[config.mk]
export PLATFORM = ihp-sg13g2
export DESIGN_NAME = uart_cmd_host
export DESIGN_NICKNAME = d
export VERILOG_FILES = /design/src/rtl/uart_cmd_host.sv
export SDC_FILE = /design/constraint.sdc
export NUM_CORES = 1
export LEC_CHECK = 0
export BUFFER_PORTS_ARGS = -buffer_cell sg13g2_buf_2
export CAP_MARGIN = 10
export CORE_ASPECT_RATIO = 2
export CORE_MARGIN = 22
export CORE_UTILIZATION = 35
export CTS_BUF_LIST = sg13g2_buf_16
export CTS_CLUSTER_DIAMETER = 30
export DETAILED_ROUTE_END_ITERATION = 16
export PLACE_DENSITY = 0.59
export SYNTH_ARGS = -nofsm -noshare
export SYNTH_HDL_FRONTEND = slang
export SYNTH_SLANG_ARGS = --single-unit
export TNS_END_PERCENT = 1
[constraint.sdc]
create_clock -name clk -period 2 [get_ports clk]
set_input_delay 0.3 -clock clk [delete_from_list [all_inputs] [get_ports clk]]
set_output_delay 0.3 -clock clk [all_outputs]
set_load 0.005 [all_outputs]
[src/rtl/uart_cmd_host.sv]
// uart_cmd_host: serializes one host request into UART command frames and
// assembles the response bytes (with an inter-byte timeout) into rsp_data.
module uart_cmd_host #(
    parameter int DATA_WIDTH     = 8,
    parameter int RF_ADDR        = 4,
    parameter int TIMEOUT_CYCLES = 4096
) (
    input  logic                      clk,
    input  logic                      rst,
    input  logic                      req_valid,
    output logic                      req_ready,
    input  logic [1:0]                req_cmd,
    input  logic [RF_ADDR-1:0]        req_addr,
    input  logic [DATA_WIDTH-1:0]     req_data,
    input  logic [DATA_WIDTH-1:0]     req_op_a,
    input  logic [DATA_WIDTH-1:0]     req_op_b,
    input  logic [3:0]                req_fun,
    output logic [DATA_WIDTH-1:0]     tx_data,
    output logic                      tx_valid,
    input  logic                      tx_ready,
    input  logic [DATA_WIDTH-1:0]     rx_data,
    input  logic                      rx_valid,
    output logic                      rsp_valid,
    output logic [2*DATA_WIDTH-1:0]   rsp_data,
    output logic                      rsp_timeout,
    output logic                      busy
);
    localparam int TW = $clog2(TIMEOUT_CYCLES);
    localparam logic [1:0] CMD_WR  = 2'b00;
    localparam logic [1:0] CMD_RD  = 2'b01;
    localparam logic [1:0] CMD_ALU = 2'b10;

    typedef enum logic [1:0] {IDLE, SEND, WAIT_RSP, DONE} state_t;

    state_t                  state_q, state_d;
    logic [1:0]              cmd_q;
    logic [RF_ADDR-1:0]      addr_q;
    logic [DATA_WIDTH-1:0]   data_q, op_a_q, op_b_q;
    logic [3:0]              fun_q;
    logic [1:0]              idx_q, idx_d, rcnt_q, rcnt_d;
    logic [TW-1:0]           tcnt_q, tcnt_d;
    logic                    tflag_q, tflag_d;
    logic [2*DATA_WIDTH-1:0] buf_q, buf_d, rsp_q, rsp_d;
    logic [1:0]              last_idx, exp_bytes;
    logic [DATA_WIDTH-1:0]   hdr, frame, fun_byte, addr_byte;
    logic                    accept, expired;

    assign fun_byte  = DATA_WIDTH'(fun_q);
    assign addr_byte = DATA_WIDTH'(addr_q);
    assign hdr = cmd_q == CMD_WR  ? DATA_WIDTH'(8'hAA) :
                 cmd_q == CMD_RD  ? DATA_WIDTH'(8'hBB) :
                 cmd_q == CMD_ALU ? DATA_WIDTH'(8'hCC) : DATA_WIDTH'(8'hDD);
    assign frame = idx_q == 2'd0 ? hdr :
                   idx_q == 2'd1 ? (cmd_q[1] ? (cmd_q[0] ? fun_byte : op_a_q) : addr_byte) :
                   idx_q == 2'd2 ? (cmd_q[1] ? op_b_q : data_q) : fun_byte;
    assign last_idx  = cmd_q == CMD_WR ? 2'd2 : cmd_q == CMD_ALU ? 2'd3 : 2'd1;
    assign exp_bytes = cmd_q == CMD_WR ? 2'd0 : cmd_q == CMD_RD ? 2'd1 : 2'd2;
    // Expire when the counter would step onto TIMEOUT_CYCLES-1, so DONE lands
    // exactly TIMEOUT_CYCLES cycles after the last byte.
    assign expired = tcnt_q == TW'(TIMEOUT_CYCLES - 2);

    assign req_ready   = state_q == IDLE;
    assign accept      = req_valid && req_ready;
    assign tx_valid    = state_q == SEND;
    assign tx_data     = tx_valid ? frame : '0;
    assign rsp_valid   = state_q == DONE;
    assign rsp_timeout = rsp_valid && tflag_q;
    assign rsp_data    = rsp_q;
    assign busy        = state_q != IDLE;

    always_comb begin
        state_d = state_q;
        idx_d   = idx_q;
        rcnt_d  = rcnt_q;
        tcnt_d  = tcnt_q;
        tflag_d = tflag_q;
        buf_d   = buf_q;
        unique case (state_q)
            IDLE: if (req_valid) begin
                state_d = SEND;
                idx_d   = '0;
                buf_d   = '0;
                tflag_d = 1'b0;
            end
            SEND: if (tx_ready) begin
                idx_d = idx_q + 2'd1;
                if (idx_q == last_idx) begin
                    state_d = cmd_q == CMD_WR ? DONE : WAIT_RSP;
                    rcnt_d  = '0;
                    tcnt_d  = '0;
                end
            end
            WAIT_RSP: if (rx_valid) begin
                // An arriving byte always wins over a simultaneous expiry.
                rcnt_d = rcnt_q + 2'd1;
                tcnt_d = '0;
                if (rcnt_q == 2'd0) buf_d[DATA_WIDTH-1:0] = rx_data;
                else buf_d[2*DATA_WIDTH-1:DATA_WIDTH] = rx_data;
                if (rcnt_q + 2'd1 == exp_bytes) state_d = DONE;
            end else if (expired) begin
                state_d = DONE;
                tflag_d = 1'b1;
            end else begin
                tcnt_d = tcnt_q + 1'b1;
            end
            DONE: state_d = IDLE;
        endcase
        rsp_d = state_d == DONE ? buf_d : rsp_q;
    end

    always_ff @(posedge clk) begin
        if (rst) begin
            state_q <= IDLE;
            cmd_q   <= '0;
            addr_q  <= '0;
            data_q  <= '0;
            op_a_q  <= '0;
            op_b_q  <= '0;
            fun_q   <= '0;
            idx_q   <= '0;
            rcnt_q  <= '0;
            tcnt_q  <= '0;
            tflag_q <= 1'b0;
            buf_q   <= '0;
            rsp_q   <= '0;
        end else begin
            state_q <= state_d;
            idx_q   <= idx_d;
            rcnt_q  <= rcnt_d;
            tcnt_q  <= tcnt_d;
            tflag_q <= tflag_d;
            buf_q   <= buf_d;
            rsp_q   <= rsp_d;
            if (accept) begin
                cmd_q  <= req_cmd;
                addr_q <= req_addr;
                data_q <= req_data;
                op_a_q <= req_op_a;
                op_b_q <= req_op_b;
                fun_q  <= req_fun;
            end
        end
    end
endmodule

# Word level (Yosys, flattened, before mapping)
# Index checks and enable logic that the tools add are counted.
[word_totals]
inputBits = 47
word_cells = 91
register_bits = 85
[op_classes]
n_reduce_logical = 14
addsub = 3
n_mux = 43
eq_ne = 18
[op_table]
columns = ["cell", "n"]
rows = [
  ["8-bit 2-to-1 mux", 9],
  ["12-bit 2-to-1 mux", 4],
  ["16-bit 2-to-1 mux", 2],
  ["16-bit one-hot mux with 2 select lines", 1],
  ["2-bit 2-to-1 mux", 15],
  ["12-bit one-hot mux with 2 select lines", 1],
  ["7-bit 2-to-1 mux", 2],
  ["12-bit by 1-bit adder with 12-bit output, second input constant", 1],
  ["12-bit equality test, second input constant", 1],
  ["4-bit AND reduction", 3],
  ["2-bit equality test, second input constant", 5],
  ["2-bit zero test", 4],
  ["2-bit != test, second input constant", 4],
  ["2-bit one-hot mux with 2 select lines", 2],
  ["2-bit one-hot mux with 4 select lines", 1],
  ["2-bit nonzero test", 4],
  ["2-bit by 1-bit equality test with 1-bit output, second input constant", 3],
  ["5-bit 2-to-1 mux", 1],
  ["2-bit by 1-bit adder with 2-bit output, second input constant", 2],
  ["2-bit equality test", 2],
  ["1-bit 2-to-1 mux", 4],
  ["2-bit by 1-bit != test with 1-bit output, second input constant", 2],
  ["3-bit != test, second input constant", 1],
  ["3-bit AND reduction", 1],
  ["other kinds (2)", 3],
]

# Logic depth before layout (Yosys ltp)
# Gate-level depths: netlist of run 1.
[logic_depth]
depth_word = 8
depth_mapped = 10

# Least setup slack after synthesis of run 1
# No wires, ideal clock.
[synth_timing]
path_kind = "register to register"
start = "register idx_q[0]"
end = "register tcnt_q[10]"
path_stages_with_launch = 9
arrival_time_ns = 1.150
setup_slack_ns = 0.726
required_time_ns = 1.876
period_less_slack_ns = 1.274
n_path_buf = 3
cell_sequence = "dfrbpq_1 > buf_8 > or3_1 > a221oi_1 > o21ai_1 > buf_4 > buf_8 > or4_1 > a21oi_2"
[synth_between]
elab_chain_cells = 3
[synth_rtl]
columns = ["item", "line", "rtl"]
rows = [
  ["start, declared", "40", "logic [1:0] idx_q, idx_d, rcnt_q, rcnt_d;"],
  ["start signal, assigned", "128", "idx_q <= idx_d;"],
  ["2-bit equality test", "87", "if (idx_q == last_idx) begin"],
  ["2-bit by 1-bit != test with 1-bit output (no source line)", "n/a", ""],
  ["4-bit AND reduction (no source line)", "n/a", ""],
  ["end signal, assigned", "130", "tcnt_q <= tcnt_d;"],
  ["end, declared", "41", "logic [TW-1:0] tcnt_q, tcnt_d;"],
]
# Every way passes these cells.
# A chain may end at the register's enable or synchronous reset.

# Final worst setup path of run 1
[layout_timing]
start = "register idx_q[1]"
end = "output port tx_data[0]"
[layout_between]
elab_chain_cells = 5
word_cells_on_any_way = 7
cone_classes = "eq/ne (2); mux (4); reduce/logical (1)"
[layout_rtl]
columns = ["item", "line", "rtl"]
rows = [
  ["2-bit equality test", "55", "idx_q == 2'd2 ? (cmd_q[1] ? op_b_q : data_q) : fun_byte;"],
  ["8-bit 2-to-1 mux", "55", ""],
  ["8-bit 2-to-1 mux", "54", "idx_q == 2'd1 ? (cmd_q[1] ? (cmd_q[0] ? fun_byte : op_a_q) : addr_byte) :"],
  ["8-bit 2-to-1 mux *", "53", "assign frame = idx_q == 2'd0 ? hdr :"],
  ["8-bit 2-to-1 mux *", "65", "assign tx_data = tx_valid ? frame : '0;"],
  ["end, declared", "18", "output logic [DATA_WIDTH-1:0] tx_data,"],
]
# Every way passes the cells marked *; elsewhere a longest branch is shown, timed or not.

==> results.py, run 1 <==
metrics = {
    "setup_path": {
        "cp.required_ns": 1.70,
        "worstSetupPathType": "reg2out",
        "end_kind": "primary output",
        "reg2reg_slack_ns": 0.31,
        "cp_max_fo": 8,
        "critPathArrivalTime_ns": 1.45,
        "timing.rr.start": "cmd_q[0]",
        "rr_endpoint": "tcnt_q[3]",
        "startpoint": "idx_q[1]",
        "worstSetupEndpoint": "tx_data[0]",
        "cp-start-kind": "flip-flop",
        "r2r_cells": 7,
    },
    "clock_tree": {
        "cts-buffers-inserted": 17,
        "cts_sinks": 85,
        "clockBufferDepth": 2,
        "h-tree-depth": 4,
        "post_cts.resized_instances": 0,
        "ctsRootBufferMaster": "buf_16",
        "clk_pin_slew_ns": 0.03,
        "cts_tree": "done",
        "cts_setup_buffers": 0,
        "cts-hold-fix-buffers": 0,
        "clock_latency_ns": 0.22,
    },
    "sta": {
        "setup_tns_ns": 0,
        "fmax_mhz": 572,
        "setup_viol": 0,
        "worst_slew_pin_slew_ns": 0.355,
        "skew_ns": 0.00745,
        "fin_crit_sh_pct": 87.4,
        "relSlewSlack_pct": 85.8,
        "rsz0062_at_grt": "false",
        "worst_slack_ns": 0.251,
        "hold_slack_ns": 0.255,
        "period_needed_ns": 1.75,
        "slew_viol_final": 0,
        "hold_viol": 0,
        "drv_fanout": 1,
    },
    "power_and_ir_drop": {
        "pwr-share-clk_pct": 40.8,
        "switching_share_pct": 16.3,
        "ir_worst_vdd_v": 0.00755,
        "totalPowerFinal_mw": 4.41,
        "powerDensity_nw_per_um2": 443,
        "p_switching_mw": 0.718,
        "p_int_mw": 3.69,
        "p_leak_nw": 817,
        "combPwrFrac_pct": 5.2,
        "power.share.sequential_pct": 53.9,
    },
    "detailed_routing": {
        "wire_per_inst_um": 25.0,
        "viasPerCell": 5.57,
        "finalWirelength_um": 16900,
        "wl_metal2_um": 9340,
        "metal4WireLength_um": 484,
        "drc": 0,
        "ant_nets": 0,
        "num_vias": 3757,
        "first_pass_iters": 4,
        "metal3_wirelength_um": 7060,
        "first_iter_violations": 151,
    },
    "final_layout": {
        "final_common_cell": "nand2_1",
        "final_nets": 712,
        "syn_to_final_growth_pct": 25.2,
        "stdcell_count": 674,
        "drive_gt1_share_pct": 15.0,
        "final_cell_mix": "nand2_1, dfrbpq_1, tiehi, buf_2, a21oi_1",
        "n_antenna_cell": 0,
    },
    "yosys": {
        "syn-instance-count": 487,
        "synth_top_area_cell": "dfrbpq_1",
        "synth_top_cell_area_share_pct": 52.3,
        "synth_area_um2": 7960,
        "synth.avg_cell_area_um2": 16.3,
        "ys_types": 30,
        "ys_seq_area_share_pct": 52.3,
        "ys_ff_latch": 85,
        "yosysWarnings": 1,
        "synth.area.top_cells": "dfrbpq_1, nand2_1, a21oi_1",
    },
    "placed_design": {
        "place_congestion": 0.534,
        "placed_cells_incl_taps": 646,
        "post-place-ws_ns": 0.335,
        "portBuffers": 75,
        "dpl.hpwl_um": 13700,
    },
    "floorplanning": {
        "die_w_um": 151,
        "dieArea_um2": 38800,
        "core_area_um2": 22500,
        "fp.dieH_um": 257,
        "initial_core_util_pct": 35.4,
        "fp-row-count": 56,
        "tapCellCount": 0,
        "pin_count": 76,
    },
    "outcome": {
        "status": "finished with violations",
        "violations": "fanout limit",
    },
    "flow_run": {
        "maxCapViolCount": 0,
    },
    "worst_hold_path": {
        "holdCritPathClass": "in2reg",
    },
    "global_routing": {
        "grt_pass1_wl_um": 26700,
        "grtUsageTotal_pct": 6.34,
        "antenna_found_initial": 0,
        "grt_overflow_total": 0,
        "grt_pass1_vias": 3948,
        "grt_max_degree": 17,
    },
}
-- stage by stage --
step | cell area, um^2 | util, %
after detailed placement | 9130 | 40.7
after global routing | 9960 | 44.4
after floorplan | 8570 | -
final | 9960 | 44.4
after CTS | 9960 | 44.4
after global placement | 9130 | 40.7
-- flip-flops by register name, summed over array words and instances (netlist names) --
signal / count
state_q: 2
data_q: 8
tflag_q: 1
rsp_data: 16
op_a_q: 8
rcnt_q: 2
fun_q: 4
cmd_q: 2
op_b_q: 8
buf_q: 16
addr_q: 4
tcnt_q: 12
idx_q: 2
-- synth_stat cells --
cell / count
nand3_1: 23
dfrbpq_1: 85
tiehi: 1
nor2_1: 26
buf_1: 28
nand2b_1: 9
nor4_1: 3
or4_1: 3
buf_2: 2
mux2_1: 19
and2_1: 6
or2_1: 7
buf_4: 5
nand2b_2: 1
nor2b_1: 27
nand3b_1: 6
inv_1: 9
nor3_1: 4
nand4_1: 2
a22oi_1: 10
or3_1: 8
buf_8: 6
a21o_1: 2
o21ai_1: 23
a21oi_1: 68
and3_1: 2
a21oi_2: 2
nand2_1: 93
a221oi_1: 6
xnor2_1: 1
-- worst max-delay path, cell delays in order (launching register included) --
cell	delay, ns
dfrbpq_1	0.25
buf_1	0.16
buf_1	0.17
nor2b_1	0.18
a221oi_1	0.10
a21oi_1	0.08
nor3_1	0.05
nor3_1	0.12
buf_2	0.12
-- final cells by class --
type	instances	area, um^2
clock buffer	17	771
clock inverter	11	59.9
fill	1419	12500
inverter	9	49.0
multi-input combinational	351	3300
sequential	85	4160
tie	85	617
timing repair buffer	116	1000
-- power groups by stage --
stage	registers (mW)	logic [mW]	clock network, mW
global placement	2.40	0.229	0
floorplan	2.39	0.151	0
CTS	2.38	0.232	1.83
finish	2.38	0.231	1.80
detailed placement	2.40	0.231	0
global route	2.38	0.262	1.89
-- metal layers --
| metal | part of all wire (%) | GRT usage, % | vias up |
|---|---|---|---|
| Metal1 | - | - | 2013 |
| Metal2 | 55 | 17.0 | 1677 |
| Metal3 | 42 | 9.19 | 67 |
| Metal4 | 2.9 | 0.0358 | 0 |
| Metal5 | 0 | 0 | - |
-- worst min path at each step --
stage,from,to,slack (ns),depth (start not counted)
floorplan,op_b_q[3],op_b_q[3],0.28,2
global placement,op_b_q[1],op_b_q[1],0.29,2
detailed placement,op_b_q[1],op_b_q[1],0.29,2
CTS,req_op_b[0],op_b_q[0],0.23,3
global route,req_data[3],data_q[3],0.23,3
finish,req_op_b[0],op_b_q[0],0.25,3
-- logic make-up after synthesis --
group | after synthesis | synth area share (%)
AOI/OAI and AO/OA | 111 | 13.5
xor gates and xnor gates | 1 | 0.182
buffers and inverters | 50 | 6.09
DFF | 85 | 52.3
muxes | 19 | 4.33
other | 1 | 0.0912
and+or+nand+nor | 220 | 23.5
Note: power is estimated with default switching activity, not from simulation.
==> run 2: changes to the inputs <==
CORE_ASPECT_RATIO = 1.1   (was 2)
PLACE_DENSITY = 0.61   (was 0.59)
clock period = 1.5 ns   (was 2 ns; I/O delays follow)
==> run 2 against run 1 <==
Against the previous run: the flow still finishes with violations (fanout limit); worst hold slack got worse by 0.069 ns; design area increased by 2.3%; largest cell class unchanged; core utilization increased by 1.4 points; highest routed layer is now Metal5; first-iteration DRC count increased by 35%.
==> results.py, run 2 (synthesis results as in run 1) <==
metrics = {
    "setup_path": {
        "worstSetupPathType": "reg2reg",
        "cp_max_fo": 8,
        "end_kind": "flip-flop",
        "cp-start-kind": "flip-flop",
        "cp.required_ns": 1.60,
        "critPathArrivalTime_ns": 1.55,
        "reg2reg_slack_ns": 0.05,
    },
    "final_layout": {
        "n_antenna_cell": 0,
        "final_cell_area_um2": 10200,
        "nFillCells": 1366,
        "multi_input_area_um2": 3330,
        "final_cell_mix": "nand2_1, tiehi, dfrbpq_1, buf_2, a21oi_1",
        "final_nets": 725,
        "syn_to_final_growth_pct": 28.0,
        "register_area_um2": 4170,
        "drive_gt1_share_pct": 16.9,
        "final_common_cell": "nand2_1",
    },
    "power_and_ir_drop": {
        "p_leak_nw": 801,
        "totalPowerFinal_mw": 5.89,
        "ir_worst_vdd_v": 0.00466,
        "powerDensity_nw_per_um2": 578,
    },
    "placed_design": {
        "place_area_um2": 9270,
        "place_congestion": 0.522,
        "portBuffers": 75,
        "dpl.hpwl_um": 12900,
    },
    "clock_tree": {
        "cts_sinks": 85,
        "ctsRootBufferMaster": "buf_16",
        "h-tree-depth": 4,
        "clk_pin_slew_ns": 0.02,
        "cts-buffers-inserted": 17,
        "cts_tree": "done",
        "clockBufferDepth": 2,
        "clock_latency_ns": 0.22,
        "cts-hold-fix-buffers": 0,
    },
    "detailed_routing": {
        "finalWirelength_um": 16100,
        "drc": 0,
        "num_vias": 3689,
        "wire_per_inst_um": 23.4,
        "first_iter_violations": 204,
        "ant_nets": 0,
        "first_pass_iters": 4,
        "viasPerCell": 5.37,
    },
    "global_routing": {
        "grt_max_degree": 17,
        "grt_overflow_total": 0,
        "grt_pass1_vias": 3901,
        "antenna_found_initial": 0,
        "grtUsageTotal_pct": 5.88,
        "grt_pass1_wl_um": 25400,
    },
    "floorplanning": {
        "fp-row-count": 41,
        "pin_count": 76,
        "core_area_um2": 22200,
        "initial_core_util_pct": 35.8,
        "dieArea_um2": 38000,
        "fp.dieH_um": 202,
        "tapCellCount": 0,
        "die_w_um": 188,
    },
    "outcome": {
        "violations": "fanout limit",
        "status": "finished with violations",
    },
    "worst_hold_path": {
        "holdCritPathClass": "in2reg",
    },
    "sta": {
        "hold_viol": 0,
        "fmax_mhz": 689,
        "slew_viol_final": 0,
        "relSlewSlack_pct": 88.0,
        "fin_crit_sh_pct": 96.8,
        "skew_ns": 0.0109,
        "drv_fanout": 1,
        "setup_viol": 0,
        "worst_slew_pin_slew_ns": 0.300,
        "period_needed_ns": 1.45,
    },
    "flow_run": {
        "maxCapViolCount": 0,
    },
}
-- run 2: final timing paths --
path / cells past startpoint / startpoint / end
setup / recovery: 7 / cmd_q[0] / tcnt_q[10]
hold / removal: 3 / req_op_b[6] / op_b_q[6]
setup reg to reg: 7 / cmd_q[0] / tcnt_q[10]
hold reg to reg: 2 / addr_q[0] / addr_q[0]
-- run 2: area by class of cell --
cell class / instances / share of cell area, %
repair buffers: 129 / 11.8
inverters: 9 / 0.481
tie cells: 85 / 6.05
clock inverters: 11 / 0.588
flip-flops and latches: 85 / 40.9
multi-input cells: 351 / 32.7
clock buffers: 17 / 7.57
-- run 2: metal layers --
layer   vias up  GRT usage [%]  part of all wire (%)  routed length, um
Metal1     2028              -                     -                  -
Metal2     1596           15.3                    56               8970
Metal3       63           8.78                    42               6720
Metal4        2          0.245                   2.3                365
Metal5        -              0                 0.031                  5
-- run 2: repair_timing --
action,4_1_cts,5_1_grt
pin swaps,0,1
gates resized for setup,8,7
setup buffers,0,3
setup endpoints to repair,7,36
-- run 2: report_power, final --
part	internal, mW	switching, mW
Combinational	0.139	0.187
Sequential	3.14	0.0262
Clock	1.65	0.738
Total	4.94	0.952
-- run 2: stage by stage --
stage          setup TNS (ns)  std cells  setup WS [ns]  util [%]  hold WS [ns]
4_1_cts                     0        684         0.0108      45.6         0.162
6_report                    0        687         0.0486      45.8         0.185
3_5_place_dp                0        656         0.0523      41.7         0.296
5_1_grt               -0.0125        687       -0.00640      45.8         0.164
3_3_place_gp                0        656         0.0707      41.7         0.290
2_1_floorplan               0        571          0.226         -         0.275
-- run 2: critical path, cell delays in order, from the launching register on --
cell and delay [ns]:
dfrbpq_1 0.24, or3_1 0.17, a221oi_1 0.20, buf_1 0.17
o21ai_1 0.11, buf_1 0.15, or4_1 0.23, a21oi_2 0.07
==> run 3: changes to the inputs <==
--- a/config.mk
+++ b/config.mk
@@ -9,2 +9,4 @@
 export CAP_MARGIN = 10
+export CELL_PAD_IN_SITES_DETAIL_PLACEMENT = 0
+export CELL_PAD_IN_SITES_GLOBAL_PLACEMENT = 1
 export CORE_ASPECT_RATIO = 1.1
@@ -15,3 +17,3 @@
 export DETAILED_ROUTE_END_ITERATION = 16
-export PLACE_DENSITY = 0.61
+export PLACE_DENSITY = 0.73
 export SYNTH_ARGS = -nofsm -noshare
--- a/constraint.sdc
+++ b/constraint.sdc
@@ -3,2 +3,2 @@
 set_output_delay 0.225 -clock clk [all_outputs]
-set_load 0.005 [all_outputs]
+set_load 0.02 [all_outputs]
==> run 3 against run 2 <==
Against the previous run: the flow still finishes with violations (fanout limit); critical endpoint is now tx_data[3]; largest cell class unchanged; non-clock buffer count up 10; register-to-register slack better by 0.08 ns; global-route usage down 0.056 points; sequential power hardly changed; first-iteration DRC count shrank 36%; highest routed layer is now Metal4.
==> results.py, run 3 (synthesis results as in run 1) <==
metrics = {
    "sta": {
        "relSlewSlack_pct": 90.4,
        "fin_crit_sh_pct": 94.1,
        "hold_viol": 0,
        "period_needed_ns": 1.41,
        "slew_viol_final": 0,
        "setup_tns_ns": 0,
        "fmax_mhz": 708,
        "drv_fanout": 1,
        "hold_slack_ns": 0.181,
        "skew_ns": 0.0191,
        "rsz0062_at_grt": "true",
        "setup_viol": 0,
        "worst_slew_pin_slew_ns": 0.241,
    },
    "final_layout": {
        "final_cell_mix": "nand2_1, tiehi, buf_2, dfrbpq_1, a21oi_1",
        "drive_gt1_share_pct": 18.4,
        "final_common_cell": "nand2_1",
        "syn_to_final_growth_pct": 29.3,
        "final_nets": 735,
        "n_antenna_cell": 0,
    },
    "outcome": {
        "violations": "fanout limit",
        "status": "finished with violations",
    },
    "global_routing": {
        "grt_pass1_wl_um": 25400,
        "grt_pass1_vias": 3986,
        "grtUsageTotal_pct": 5.82,
        "grt_overflow_total": 0,
        "antenna_found_initial": 0,
        "grt_max_degree": 17,
    },
    "detailed_routing": {
        "drc": 0,
        "first_pass_iters": 4,
        "num_vias": 3731,
        "finalWirelength_um": 16200,
        "first_iter_violations": 130,
        "wire_per_inst_um": 23.2,
        "ant_nets": 0,
        "viasPerCell": 5.35,
    },
    "setup_path": {
        "cp.required_ns": 1.27,
        "r2r_cells": 8,
        "reg2reg_slack_ns": 0.13,
        "cp_slowest_stage_delay_ns": 0.22,
        "end_kind": "primary output",
        "rr_endpoint": "tcnt_q[3]",
        "critPathArrivalTime_ns": 1.19,
        "cp-start-kind": "flip-flop",
        "cp_slowest_cell": "a221oi_1",
        "cp_cell_sequence": "buf_8, buf_2, mux2_1, a22oi_1, a221oi_1, buf_2",
        "cp_max_fo": 8,
        "cpMostUsedCell": "buf_2",
        "worstSetupPathType": "reg2out",
        "timing.rr.start": "state_q[1]",
    },
    "power_and_ir_drop": {
        "powerDensity_nw_per_um2": 575,
        "ir_worst_vdd_v": 0.00551,
        "totalPowerFinal_mw": 5.92,
        "p_leak_nw": 797,
    },
    "placed_design": {
        "dpl.hpwl_um": 12900,
        "portBuffers": 75,
        "place_congestion": 0.524,
    },
    "floorplanning": {
        "initial_core_util_pct": 35.8,
        "dieArea_um2": 38000,
        "tapCellCount": 0,
        "die_w_um": 188,
        "fp-row-count": 41,
        "fp.dieH_um": 202,
        "pin_count": 76,
        "core_area_um2": 22200,
    },
    "worst_hold_path": {
        "holdCritPathClass": "in2reg",
        "hold_path_end": "data_q[1]",
        "hold_depth": 3,
        "hold_start": "req_data[1]",
    },
    "clock_tree": {
        "cts-buffers-inserted": 17,
        "clockBufferDepth": 2,
        "ctsRootBufferMaster": "buf_16",
        "cts_sinks": 85,
        "clk_pin_slew_ns": 0.02,
        "h-tree-depth": 4,
        "cts_tree": "done",
        "clock_latency_ns": 0.23,
        "cts-hold-fix-buffers": 0,
    },
    "flow_run": {
        "maxCapViolCount": 0,
    },
}
==> run 3: cell types whose count changed in the layout (fill, tap and decap cells not counted), sizes merged <==
cell / change
buf: +10
==> run 3: worst max path at each step <==
stage,startpoint,endpoint,slack (ns),depth (start not counted)
finish,cmd_q[1],tx_data[3],0.09,6
global route,cmd_q[1],tx_data[3],-0.01,6
CTS,cmd_q[1],tx_data[3],-0.01,6
detailed placement,state_q[1],rsp_data[13],0.02,6
global placement,rx_valid,rsp_data[9],0.04,7
floorplan,idx_q[0],tcnt_q[10],0.23,8
==> run 3: per-stage QoR <==
step                utilization [%]  cell area (um^2)  setup WS [ns]  std cells
finish                         46.3             10300         0.0885        697
floorplan                         -              8570          0.226        571
detailed placement             41.9              9310         0.0171        664
global placement               41.9              9310         0.0421        664
CTS                            45.9             10200        -0.0123        693
global route                   46.3             10300        -0.0105        697
==> run 3: cell type report <==
type	instances	area (um^2)
fillers	1363	11900
flip-flops and latches	85	4170
multi-input cells	351	3330
repair buffers	139	1290
clock buffers	17	771
tie cells	85	617
clock inverters	11	59.9
inverters	9	52.6
==> run 3: what timing repair did <==
item                                    CTS  global route
gates resized for setup                  17             9
endpoints found under the setup margin    9            18
hold endpoints to repair                  0             0
pin swaps                                 2             2
setup buffers                             1             4
==> run 3: metal layers <==
metal   wire length (um)  track usage (%)  vias to the layer above
Metal5                 0                0                        -
Metal4               456            0.222                        0
Metal3              7060             9.28                       56
Metal2              8680             14.4                     1634
Metal1                 -                -                     2041
==> run 3: power by group <==
| part | switching (mW) | total (mW) | internal (mW) |
|---|---|---|---|
| clock | 0.744 | 2.40 | 1.65 |
| combinational | 0.204 | 0.351 | 0.146 |
| sequential | 0.0260 | 3.17 | 3.14 |
| total | 0.974 | 5.92 | 4.95 |
==> run 3: worst max-delay path: cells and delay by family, from the launching register on <==
| family | cells | cell delay, ns |
|---|---|---|
| buffers and inverters | 3 | 0.33 |
| DFF | 1 | 0.20 |
| muxes | 1 | 0.14 |
| AOI/OAI and AO/OA | 2 | 0.30 |
